`src/rtl/adaptive_mul_ctrl.sv`:
```
// Iterative signed 32x32->64 radix-4 Booth multiplier with early termination.
// The narrower operand (more redundant sign bits) becomes the Booth multiplier,
// partial products accumulate in carry-save form, and one final add resolves.

// Leading-zero counter: returns 32 for an all-zero input.
module lzc32 (
  input  logic [31:0] x,
  output logic [5:0]  cnt
);
  // Ascending scan so the highest set bit determines the final count
  always_comb begin
    cnt = 6'd32;
    for (int unsigned i = 0; i < 32; i++) begin
      if (x[i]) cnt = 6'(31 - i);
    end
  end
endmodule

// 3:2 carry-save adder; carry output is pre-shifted with bit 0 left zero.
module csa_3_2 #(
  parameter int W = 64
) (
  input  logic [W-1:0] x,
  input  logic [W-1:0] y,
  input  logic [W-1:0] z,
  output logic [W-1:0] s,
  output logic [W-1:0] c
);
  assign s = x ^ y ^ z;
  assign c = {(x[W-2:0] & y[W-2:0]) | (x[W-2:0] & z[W-2:0]) | (y[W-2:0] & z[W-2:0]), 1'b0};
endmodule

module adaptive_mul_ctrl #(
  parameter int WIDTH = 32
) (
  input  logic               clk,
  input  logic               resetn,
  input  logic               start,
  output logic               in_ready,
  input  logic [WIDTH-1:0]   a,
  input  logic [WIDTH-1:0]   b,
  output logic               out_valid,
  input  logic               out_ready,
  output logic [2*WIDTH-1:0] product,
  output logic [4:0]         iter_count
);
  typedef enum logic [2:0] {S_IDLE, S_PREP, S_ITER, S_RESOLVE, S_DONE} state_t;

  state_t      state_q, state_d;
  logic [31:0] op_a, op_b;
  logic [32:0] m_bits;      // {M, M[-1]} shifted right two bits per digit
  logic [63:0] d_sh;        // sign-extended multiplicand, shifted left 2i
  logic [63:0] sum_q, carry_q;
  logic [4:0]  cnt_q;

  // Redundant sign-bit count: leading zeros of adjacent-bit differences
  logic [5:0]  lb_a, lb_b, lb_m, n_bits;
  logic [31:0] m_sel, d_sel;
  logic [4:0]  k_sel;

  lzc32 u_lzc_a (.x({op_a[31:1] ^ op_a[30:0], 1'b1}), .cnt(lb_a));
  lzc32 u_lzc_b (.x({op_b[31:1] ^ op_b[30:0], 1'b1}), .cnt(lb_b));

  // Operand selection and digit count; ties pick b as the multiplier
  always_comb begin
    if (lb_a > lb_b) begin
      m_sel = op_a;
      d_sel = op_b;
      lb_m  = lb_a;
    end else begin
      m_sel = op_b;
      d_sel = op_a;
      lb_m  = lb_b;
    end
    n_bits = 6'd32 - lb_m;
    k_sel  = 5'((n_bits + 6'd1) >> 1);
  end

  // Booth digit recode and partial product; negation is ~pp plus an LSB carry-in
  logic [2:0]  dig;
  logic        neg, is_zero, is_two;
  logic [63:0] pp, pp_in, csa_s, csa_c;

  always_comb begin
    dig     = m_bits[2:0];
    is_zero = (dig == 3'b000) || (dig == 3'b111);
    is_two  = (dig == 3'b011) || (dig == 3'b100);
    neg     = dig[2] && !is_zero;
    pp      = is_zero ? '0 : (is_two ? (d_sh << 1) : d_sh);
    pp_in   = neg ? ~pp : pp;
  end

  csa_3_2 #(.W(64)) u_csa (.x(sum_q), .y(carry_q), .z(pp_in), .s(csa_s), .c(csa_c));

  // State register
  always_ff @(posedge clk or negedge resetn) begin
    if (!resetn) state_q <= S_IDLE;
    else         state_q <= state_d;
  end

  // Next-state logic
  always_comb begin
    state_d = state_q;
    case (state_q)
      S_IDLE:    if (start) state_d = S_PREP;
      S_PREP:    state_d = S_ITER;
      S_ITER:    if (cnt_q == iter_count - 5'd1) state_d = S_RESOLVE;
      S_RESOLVE: state_d = S_DONE;
      S_DONE:    if (out_ready) state_d = S_IDLE;
      default:   state_d = S_IDLE;
    endcase
  end

  // Handshake outputs
  always_comb begin
    in_ready  = (state_q == S_IDLE);
    out_valid = (state_q == S_DONE);
  end

  // Datapath: operand capture, carry-save accumulation, final resolve
  always_ff @(posedge clk or negedge resetn) begin
    if (!resetn) begin
      op_a       <= '0;
      op_b       <= '0;
      m_bits     <= '0;
      d_sh       <= '0;
      sum_q      <= '0;
      carry_q    <= '0;
      cnt_q      <= '0;
      iter_count <= '0;
      product    <= '0;
    end else begin
      case (state_q)
        S_IDLE: begin
          if (start) begin
            op_a <= a;
            op_b <= b;
          end
        end
        S_PREP: begin
          m_bits     <= {m_sel, 1'b0};
          d_sh       <= {{32{d_sel[31]}}, d_sel};
          sum_q      <= '0;
          carry_q    <= '0;
          cnt_q      <= '0;
          iter_count <= k_sel;
        end
        S_ITER: begin
          sum_q   <= csa_s;
          carry_q <= csa_c | {63'd0, neg};
          m_bits  <= {{2{m_bits[32]}}, m_bits[32:2]};
          d_sh    <= d_sh << 2;
          cnt_q   <= cnt_q + 5'd1;
        end
        S_RESOLVE: product <= sum_q + carry_q;
        default: ;
      endcase
    end
  end
endmodule

```
`config.mk`:
```
export PLATFORM = asap7
export DESIGN_NAME = adaptive_mul_ctrl
export DESIGN_NICKNAME = d
export VERILOG_FILES = /design/src/rtl/adaptive_mul_ctrl.sv
export SDC_FILE = /design/constraint.sdc
export NUM_CORES = 1
export LEC_CHECK = 0
export ABC_AREA = 1
export BUFFER_PORTS_ARGS = -buffer_cell BUFx2_ASAP7_75t_R
export CAP_MARGIN = 20
export CORE_ASPECT_RATIO = 1.5
export CORE_MARGIN = 1
export CORE_UTILIZATION = 63
export CORNER = TC
export CTS_CLUSTER_DIAMETER = 20
export DETAILED_ROUTE_END_ITERATION = 10
export PLACE_DENSITY = 0.84
export RECOVER_POWER = 25
export SETUP_SLACK_MARGIN = 5.0
export SYNTH_ARGS = -nofsm -noshare
export SYNTH_HDL_FRONTEND = slang
export SYNTH_SLANG_ARGS = --single-unit
```
`constraint.sdc`:
```
# times in ps, capacitances in fF
create_clock -name clk -period 700 [get_ports clk]
set_input_delay 35 -clock clk [delete_from_list [all_inputs] [get_ports clk]]
set_output_delay 35 -clock clk [all_outputs]
set_load 0.5 [all_outputs]
```
## After elaboration in Yosys (flattened, before gate mapping)

Cells that the tools add are included.
W data, S select, Z words.

- Add/sub/neg operators: 5
- $lt $le $gt $ge: 1
- Equality and inequality tests: 11
- Reductions and logical operators: 10
- Mux-type cells: 77
- Bitwise gates (word level): 12

Operators by type and width:

| cell | count |
|---|---|
| $pmux W64 S2 | 3 |
| $mux W64 | 3 |
| $and A63 B63 Y63 | 3 |
| $mux W5 | 32 |
| $xor A64 B64 Y64 | 2 |
| $or A63 B63 Y63 | 2 |
| $pmux W33 S2 | 1 |
| $add A64 B64 Y64 | 1 |
| $mux W32 | 2 |
| $mux W4 | 16 |
| $not A64 Y64 | 1 |
| $or A64 B1 Y64 | 1 |
| $xor A31 B31 Y31 | 2 |
| $mux W3 | 11 |
| $pmux W3 S5 | 1 |
| $pmux W5 S2 | 1 |
| $eq A3 B2 Y1 const B | 3 |
| $eq A3 B3 Y1 const B | 3 |
| $mux W2 | 4 |
| $add A6 B1 Y6 const B | 1 |
| $gt A6 B6 Y1 | 1 |
| $logic_not A3 Y1 | 2 |
| $mux W6 | 1 |
| $sub A6 B6 Y6 const A | 1 |
| 14 further kinds | 18 |

- Input bits: 68
- Output and inout bits: 71
- Flip-flop bits (word level): 366
- Logic and storage cells: 127

## Logic depth before layout (Yosys ltp)

Gate-level depths: netlist of run 1.

- Depth in word-level cells: 36
- Depth in mapped cells: 25
- Mapped depth without buffers: 24

## Modules after synthesis

From an unflattened synthesis of run 1, not the netlist that was laid out.

- Cells, all modules: 3,287
- Area, all modules: 430.227 um^2

Modules (own cells, without submodules):

| module | instances | area each (um^2) | cells an instance | sequential area each (um^2) |
|---|---|---|---|---|
| adaptive_mul_ctrl | 1 | 397.509 | 2,934 | 138.743 |
| csa_3_2 | 1 | 18.837 | 193 | 0.000 |
| lzc32 | 2 | 6.940 | 80 | 0.000 |

## Least setup slack after synthesis of run 1

Ideal clock, no wire load.

- Path kind: reg2reg
- From: register op_a[4]
- To: register d_sh[33]
- Data arrival time: 523.9 ps
- Clock period less this slack: 547.5 ps
- Slack: 152.5 ps
- Cell stages (with the launch flop): 23
- Path buffers: 3
- Setup time: 23.6 ps
- Cell sequence: DFFASRHQNx1 > XNOR2x1 > INVx1 > NOR2x1 > AO21x1 > AO21x1 > AO21x1 > AO21x1 > AO21x1 > AO21x1 > AO21x2 > INVx2 > AND2x2 > INVx1 > OA21x2 > BUFx6f > INVx4 > NOR2x2 > AO21x1 > AO21x1 > BUFx6f > BUFx12f > NAND2x2

- Longest elaborated chain between the ends: 32

Ends and longest elaborated chain:

| what | line | source |
|---|---|---|
| from (decl) | 50 | `logic [31:0] op_a, op_b;` |
| from (signal assigned) | 123 | `op_a <= '0;` |
| from (signal assigned) | 136 | `op_a <= a;` |
| $xor A31 B31 Y31 * | 61 | `lzc32 u_lzc_a (.x({op_a[31:1] ^ op_a[30:0], 1'b1}), .cnt(lb_a));` |
| $mux W3 | 14 | `if (x[i]) cnt = 6'(31 - i);` |
| $mux W3 * (3 in series) | 14 |  |
| $mux W4 * (8 in series) | 14 |  |
| $mux W5 * (16 in series) | 14 |  |
| $gt A6 B6 Y1 * | 66 | `if (lb_a > lb_b) begin` |
| $mux W32 * | 66 |  |
| $pmux W64 S2 * | 133 | `case (state_q)` |
| to (signal assigned) | 142 | `d_sh <= {{32{d_sel[31]}}, d_sel};` |
| to (signal assigned) | 152 | `d_sh <= d_sh << 2;` |
| to (decl) | 52 | `logic [63:0] d_sh;` |

Every way passes the cells marked *; elsewhere a longest branch is shown, timed or not.
A chain may end at the register's enable or synchronous reset.

## Final worst setup path of run 1

- From: register op_a[5]
- To: register d_sh[32]

- Longest elaborated chain between the ends: 31

Ends and longest elaborated chain:

| what | line |
|---|---|
| $xor A31 B31 Y31 * | 61 |
| $mux W3 | 14 |
| $mux W3 * (2 in series) | 14 |
| $mux W4 * (8 in series) | 14 |
| $mux W5 * (16 in series) | 14 |
| $gt A6 B6 Y1 * | 66 |
| $mux W32 * | 66 |
| $pmux W64 S2 * | 133 |

Marks and branches as above.

==> impl_metrics.toml, run 1 <==
[setup_path]
worstReg2RegStart = "op_a[5]"
path_class = "reg2reg"
critPathMaxFanout = 33
worst_ep_required_time_ps = 765
cp-startpoint = "op_a[5]"
arrival_ps = 702
endpoint_kind = "register"
start_kind = "register"

[yosys]
synthMostInstantiatedCell = "INVx1"
synth_xor_area_share_pct = 11.4
synth_flop_cell = "DFFASRHQNx1"
yosys.area_share.adder_pct = 0.0889
synth.avg_cell_area_sq_um = 0.131
yosysTopAreaCellShare_pct = 36.8
synth_compound_area_share_pct = 26.3
async_flop_share_pct = 100
synth_comb_area_leader = "compound AO/OA/AOI/OAI gates"
synth_area_sq_um = 377
synth.area.top_cells = "DFFASRHQNx1 (37%), AO21x1 (8.6%), XOR2x2 (7.8%), INVx1 (5.6%), AND2x2 (4.8%)"
synth_cells = 2889
yosysUniqueCellTypes = 39
synth_top_cells_by_count = "INVx1 (485), AO21x1 (370), DFFASRHQNx1 (366)"
ys_seq_elements = 366
ys_seq_area_share_pct = 36.8
yosys_warnings = 1
synth_top_area_cell = "DFFASRHQNx1"
synth-simple-area-share_pct = 16.4

[worst_hold_path]
holdCritStartpoint = "start"
hp-class = "in2reg"

[global_routing]
grt.busiest_layer = "M3"
m2_usage_pct = 26.8
track_usage_pct = 13.3
grt_pass1_wl_um = 12500
m3_usage_pct = 31.9
gr-total-overflow = 0
grt_max_degree = 193
first_global_vias = 25600
gr-usage-m4_pct = 1.81

[routing]
wl_per_cell_um = 2.10
firstDrtPassIters = 4
routed_wl_um = 7810
antenna_left = 0
vias = 26800
drc = 0
vias_per_cell = 7.21
drt_iter0_markers = 557

[placed_design]
gp_congestion = 0.604
dp_hpwl_um = 5490
portBuffers = 138
place_inst = 3476
post_dp_cell_area_sq_um = 400

[timing]
layout_worst_path_cycle_share_pct = 90.9
max_freq_mhz = 1570
maxSlewHeadroom_pct = -46.9
slew_violations = 502
min_period_ps = 637
finalHoldViolations = 0
whs_ps = 4.97
worstMarginPinSlew_ps = 470
rsz0062_at_grt = "false"
finalSetupViolations = 0
tns_ps = 0
skew_ps = 11.9

[clocking]
cts_buffers = 20
cts_tree = "done"
clkLatencyLatePin_ps = 96
clock_path_buffers = 3
cts_sinks = 366
htreeDepth = 1
clk_pin_slew_worst_paths_ps = 20
hold_buffers = 200
post-cts-setup-buffers = 0
cts_root_buf = "BUFx8"

[floorplanning]
num_rows = 110
die-area_sq_um = 703
initial_utilization_pct = 63.8
coreArea_sq_um = 592
die_x_um = 22.0
die_y_um = 32.0
io_pins = 139

[finish]
area_growth_pct = 12.1
n_fill_cell = 2910
multi_input_area_sq_um = 205
final_area_sq_um = 423
seqCellArea_sq_um = 139
diodes = 0
post_route_cells_drive_above_1_share_pct = 30.3
stdcell_count = 3713
nNetsFinal = 3549

[run_status]
status = "complete, but fails checks"
violations = "max-slew violations"

[flow_run]
cap_violations = 0
==> cells in the final DEF (no fill, tap or decap), drive strengths merged, types with 8 or more instances in the layout <==
cell type  synthesis  layout
INV              488     491
BUF              157     392
AO21             371     371
DFFASRHQN        366     366
TIEHI              1     366
NAND2            224     224
AND2             209     209
NOR2             199     199
XOR2             183     183
OA21             112     112
AOI21            108     108
OAI21             94      94
AO22              91      91
XNOR2             85      85
AO32              68      68
AND3              35      35
OA22              31      31
AO221             23      23
AOI22             16      16
OR3                8       8
==> area by class of cell <==
type / instances / area share (%)
Clock buffer: 31 / 1.80
Clock inverter: 4 / 0.145
Inverter: 488 / 5.07
Multi-Input combinational cell: 1877 / 48.4
Sequential cell: 366 / 32.8
Tap cell: 220 / 1.52
Tie cell: 366 / 3.78
Timing Repair Buffer: 361 / 6.51
==> metrics by stage <==
stage,setup WS [ps],utilization [%]
after detailed placement,80.6,67.6
final,63.4,71.5
after global routing,49.6,71.5
after CTS,70.4,71.5
after floorplan,153,-
after global placement,84.1,67.6
==> worst max-delay path, cell delays in order, from the launching register on <==
cell         delay, ps
DFFASRHQNx1         86
XNOR2x1             37
INVx1               21
NOR2x1              17
AO21x1              26
AO21x1              22
AO21x1              21
AO21x1              20
AO21x1              20
AO21x1              20
AO21x2              28
INVx2               11
AND2x2              21
INVx1                8
OA21x2              54
INVx4               25
NOR2x2              20
AO21x1              24
AO21x2              26
BUFx6f              46
NAND2x1             27
==> routing by layer <==
layer  wire [um]  part of all wire [%]
M7             0                     0
M3          4450                    57
M2          2350                    30
M4           705                   9.0
M6             0                     0
M5           300                   3.8
==> cell families (layout without fill, tap and decap cells) <==
group,Yosys count,after routing
xor gates and xnor gates,268,268
AOI/OAI and AO/OA,925,925
other,1,366
DFF,366,366
and+or+nand+nor,682,682
buffers and inverters,645,884
adders and majority gates,2,2
==> final timing paths <==
path	cells after the start	slack [ps]	endpoint
min	5	5	state_q[0]
max reg2reg	20	63	d_sh[32]
max	20	63	d_sh[32]
max in group asynchronous	4	488	carry_q[12]
min reg2reg	1	61	iter_count[2]
min in group asynchronous	4	93	product[38]
==> state kept, by name, summed over array words and instances, names as in the netlist <==
name,cells
op_b,32
op_a,32
carry_q,64
d_sh,64
m_bits,33
iter_count,5
cnt_q,5
state_q,3
product,64
sum_q,64
Power of run 1 is not shown: default switching activity piles up to over one toggle a cycle in this logic, so the estimate is an artifact.
==> inputs of run 2 (changes only) <==
==> constraint.sdc (replaced) <==
# times in ps, capacitances in fF
create_clock -name clk -period 675 [get_ports clk]
set_input_delay 33.75 -clock clk [delete_from_list [all_inputs] [get_ports clk]]
set_output_delay 33.75 -clock clk [all_outputs]
set_load 0.5 [all_outputs]
==> impl_metrics.toml, run 2 (synthesized netlist as in run 1, its figures left out) <==
[run_status]
status = "complete, but fails checks"
violations = "max-capacitance violations, max-slew violations"

[setup_path]
start_kind = "register"
path_class = "reg2reg"
worstReg2RegStart = "op_b[3]"
cp_cell_sequence = "XNOR2x1 > INVx1 > NOR2x1 > AO21x1 > AO21x1 > AO21x1 > AO21x1 > AO21x1 > AO21x1 > AO21x1 > AND2x2 > OR3x1 > NOR3x2 > NOR2x2 > INVx2 > BUFx3 > AOI21x1 > AO221x1"
endpoint_kind = "register"
slowest_delay_ps = 90
crit_family = "compound AO/OA/AOI/OAI gates"
cp_slowest_cell = "DFFASRHQNx1"
timing.critical_path.buf_inv = 3
rrSetupSlack_ps = 43
worst_ep_required_time_ps = 755
crit_top_cell = "AO21x1"
arrival_ps = 712
cp-startpoint = "op_b[3]"
critPathMaxFanout = 58

[routing]
wl_per_cell_um = 2.09
vias_per_cell = 7.13
drc = 0
antenna_left = 0
routed_wl_um = 7770
vias = 26500
drt_iter0_markers = 625
firstDrtPassIters = 6

[clocking]
clock_path_buffers = 3
htreeDepth = 1
cts_sinks = 366
clk_pin_slew_worst_paths_ps = 18
post-cts-setup-buffers = 0
clkLatencyLatePin_ps = 96
cts_root_buf = "BUFx8"
cts_tree = "done"
cts_buffers = 20

[worst_hold_path]
hp-class = "in2reg"
holdCritStartpoint = "start"

[timing]
slew_violations = 223
maxSlewHeadroom_pct = -96.5
finalHoldViolations = 0
tns_ps = 0
skew_ps = 12.3
worstMarginPinSlew_ps = 629
max_freq_mhz = 1580
min_period_ps = 632
finalSetupViolations = 0
rsz0062_at_grt = "false"
layout_worst_path_cycle_share_pct = 93.6

[placed_design]
gp_congestion = 0.603
dp_hpwl_um = 5510
portBuffers = 138

[finish]
diodes = 0
final_cell_mix = "INVx1 (482), AO21x1 (369), DFFASRHQNx1 (366), TIEHIx1 (366), BUFx2 (342)"
post-route-util_pct = 71.7
nNetsFinal = 3553
final_common_cell = "INVx1"
post_route_cells_drive_above_1_share_pct = 30.4
area_growth_pct = 12.4

[floorplanning]
die-area_sq_um = 703
num_rows = 110
die_y_um = 32.0
io_pins = 139
die_x_um = 22.0
coreArea_sq_um = 592
initial_utilization_pct = 63.8

[global_routing]
grt_max_degree = 193
first_global_vias = 25300
track_usage_pct = 13.2
gr-total-overflow = 0
grt_pass1_wl_um = 12400

[flow_run]
cap_violations = 1
[run 2: cell types whose count changed in the layout (fill, tap and decap cells not counted), sizes merged]
cell,before,now
INV,491,497
CKINVDC,1,0
[run 2: final timing paths]
check / end / depth (start not counted)
max reg2reg: m_bits[16] / 18
min in group asynchronous: product[38] / 4
max: m_bits[16] / 18
max in group asynchronous: op_b[3] / 4
min: state_q[0] / 5
min reg2reg: iter_count[2] / 1
[run 2: worst min-delay path: cells and delay by family]
| family | cells | cell delay, ps |
|---|---|---|
| simple gates | 1 | 9 |
| buf+inv | 3 | 46 |
| compound gates | 1 | 27 |
[run 2: repair_timing]
action | 4_1_cts | 5_1_grt
hold endpoints to repair | 191 | 2
endpoints found under the setup margin | 0 | 0
hold buffers | 198 | 1
[run 2: cell type report]
cell class	count	area (sq um)
Multi-Input combinational cell	1877	205
Fill cell	2898	168
Sequential cell	366	139
Timing Repair Buffer	365	28.6
Inverter	488	21.5
Tie cell	366	16.0
Clock buffer	27	7.33
Tap cell	220	6.42
Clock inverter	9	0.875
[run 2: routing by layer]
metal	global-route usage, %	wire length, um
M2	26.3	2380
M6	0	0
M5	2.74	233
M7	0	0
M4	1.77	623
M3	32.4	4530
[run 2: stage by stage]
stage                     area [sq um]  hold WS, ps  instances  setup WS, ps
after floorplan                    393         12.6       3254           128
after global placement             400         58.0       3480          71.0
after detailed placement           400         59.1       3480          63.9
after CTS                          423         3.90       3714          55.8
after global routing               424         8.18       3718          30.4
final                              424         10.3       3718          43.0
Power of run 2 is left out for the same reason.
==> inputs of run 3 (changes only) <==
--- a/config.mk
+++ b/config.mk
@@ -8,13 +8,15 @@
 export ABC_AREA = 1
 export BUFFER_PORTS_ARGS = -buffer_cell BUFx2_ASAP7_75t_R
 export CAP_MARGIN = 20
+export CELL_PAD_IN_SITES_DETAIL_PLACEMENT = 0
+export CELL_PAD_IN_SITES_GLOBAL_PLACEMENT = 1
 export CORE_ASPECT_RATIO = 1.5
 export CORE_MARGIN = 1
-export CORE_UTILIZATION = 63
+export CORE_UTILIZATION = 50
 export CORNER = TC
 export CTS_CLUSTER_DIAMETER = 20
 export DETAILED_ROUTE_END_ITERATION = 10
-export PLACE_DENSITY = 0.84
+export PLACE_DENSITY = 0.82
 export RECOVER_POWER = 25
 export SETUP_SLACK_MARGIN = 5.0
 export SYNTH_ARGS = -nofsm -noshare
==> impl_metrics.toml, run 3 (synthesized netlist as in run 1, its figures left out) <==
[run_status]
status = "complete, but fails checks"
violations = "max-capacitance violations, max-slew violations"

[finish]
final_common_cell = "INVx1"
post_route_cells_drive_above_1_share_pct = 30.3
final_cell_mix = "INVx1 (482), AO21x1 (369), DFFASRHQNx1 (366), TIEHIx1 (366), BUFx2 (344)"
seqCellArea_sq_um = 139
multi_input_area_sq_um = 205
nNetsFinal = 3552
diodes = 0
area_growth_pct = 12.5
n_fill_cell = 4016

[setup_path]
worst_ep_required_time_ps = 739
path_class = "reg2reg"
cp_slowest_cell = "DFFASRHQNx1"
critPathMaxFanout = 33
endpoint_kind = "register"
cp_cell_sequence = "XNOR2x1 > INVx1 > NOR2x1 > AO21x1 > AO21x1 > AO21x1 > AO21x1 > AO21x1 > AO21x1 > AO21x1 > AND2x2 > OR3x1 > NOR3x2 > NOR2x2 > AO21x1 > AO21x2 > BUFx6f > NAND2x1"
timing.critical_path.buf_inv = 2
crit_family = "compound AO/OA/AOI/OAI gates"
arrival_ps = 673
crit_top_cell = "AO21x1"
slowest_delay_ps = 88
start_kind = "register"

[routing]
wl_per_cell_um = 2.13
vias_per_cell = 6.96
antenna_left = 0
drc = 0
drt_iter0_markers = 491
vias = 26100
routed_wl_um = 7960
firstDrtPassIters = 4

[placed_design]
gp_congestion = 0.580
portBuffers = 138
dp_hpwl_um = 5790

[timing]
maxSlewHeadroom_pct = -67.6
finalSetupViolations = 0
rsz0062_at_grt = "false"
worstMarginPinSlew_ps = 536
tns_ps = 0
layout_worst_path_cycle_share_pct = 90.3
skew_ps = 11.5
finalHoldViolations = 0
max_freq_mhz = 1640
slew_violations = 539
min_period_ps = 609

[clocking]
cts_buffers = 21
clkLatencyLatePin_ps = 95
cts_sinks = 366
clock_path_buffers = 3
clk_pin_slew_worst_paths_ps = 17
htreeDepth = 1
cts_root_buf = "BUFx8"
cts_tree = "done"

[floorplanning]
die_x_um = 24.4
die-area_sq_um = 871
coreArea_sq_um = 748
io_pins = 139
die_y_um = 35.6
num_rows = 124
initial_utilization_pct = 50.4

[flow_run]
cap_violations = 1

[worst_hold_path]
hp-class = "in2reg"

[global_routing]
track_usage_pct = 11.1
grt_max_degree = 193
grt_pass1_wl_um = 12700
gr-total-overflow = 0
first_global_vias = 24600
==> run 3: cell types whose count changed in the layout (fill, tap and decap cells not counted), sizes merged <==
| cell | before | now |
|---|---|---|
| INV | 497 | 490 |
| BUF | 392 | 396 |
| CKINVDC | 0 | 1 |
==> run 3: metrics by stage <==
stage | area, sq um | cells | hold slack, ps | worst slack (ps) | util [%]
2_1_floorplan | 393 | 3254 | 12.6 | 128 | -
3_3_place_gp | 401 | 3507 | 49.8 | 83.8 | 53.6
3_5_place_dp | 401 | 3507 | 48.7 | 78.1 | 53.6
4_1_cts | 425 | 3743 | 3.69 | 73.1 | 56.7
5_1_grt | 425 | 3744 | 5.47 | 48.0 | 56.7
6_report | 425 | 3744 | 8.65 | 65.7 | 56.7
==> run 3: timing repair <==
action                    CTS  global route
hold buffers              200             0
setup buffers               0             0
hold endpoints to repair  147             0
==> run 3: metal layers <==
metal  wire length [um]  part of all wire (%)  track usage [%]
M2                 2730                    34             23.1
M3                 4620                    58             27.0
M4                  467                   5.9             1.15
M5                  143                   1.8             1.60
M6                    0                     0                0
M7                    0                     0                0
==> run 3: cell type report <==
cell class	instances	share of cell area [%]
multi-input combinational	1877	48.2
clock buffer	33	1.94
timing repair buffer	363	6.54
tap	248	1.70
clock inverter	3	0.124
inverter	488	5.05
sequential	366	32.7
tie	366	3.77
==> run 3: worst min-delay path, delay by kind of cell <==
family | cells | cell delay (ps)
buf+inv | 4 | 57
compound gates | 1 | 23
==> run 3: path summary, 6_finish.rpt <==
kind | end | slack (ps) | from | cells past startpoint
max | d_sh[32] | 66 | op_b[3] | 18
min | state_q[2] | 9 | out_ready | 5
max reg2reg | d_sh[32] | 66 | op_b[3] | 18
min reg2reg | iter_count[2] | 58 | iter_count[2] | 1
max in group asynchronous | d_sh[12] | 429 | resetn | 4
min in group asynchronous | op_a[28] | 79 | resetn | 4
Power of run 3 is left out for the same reason.
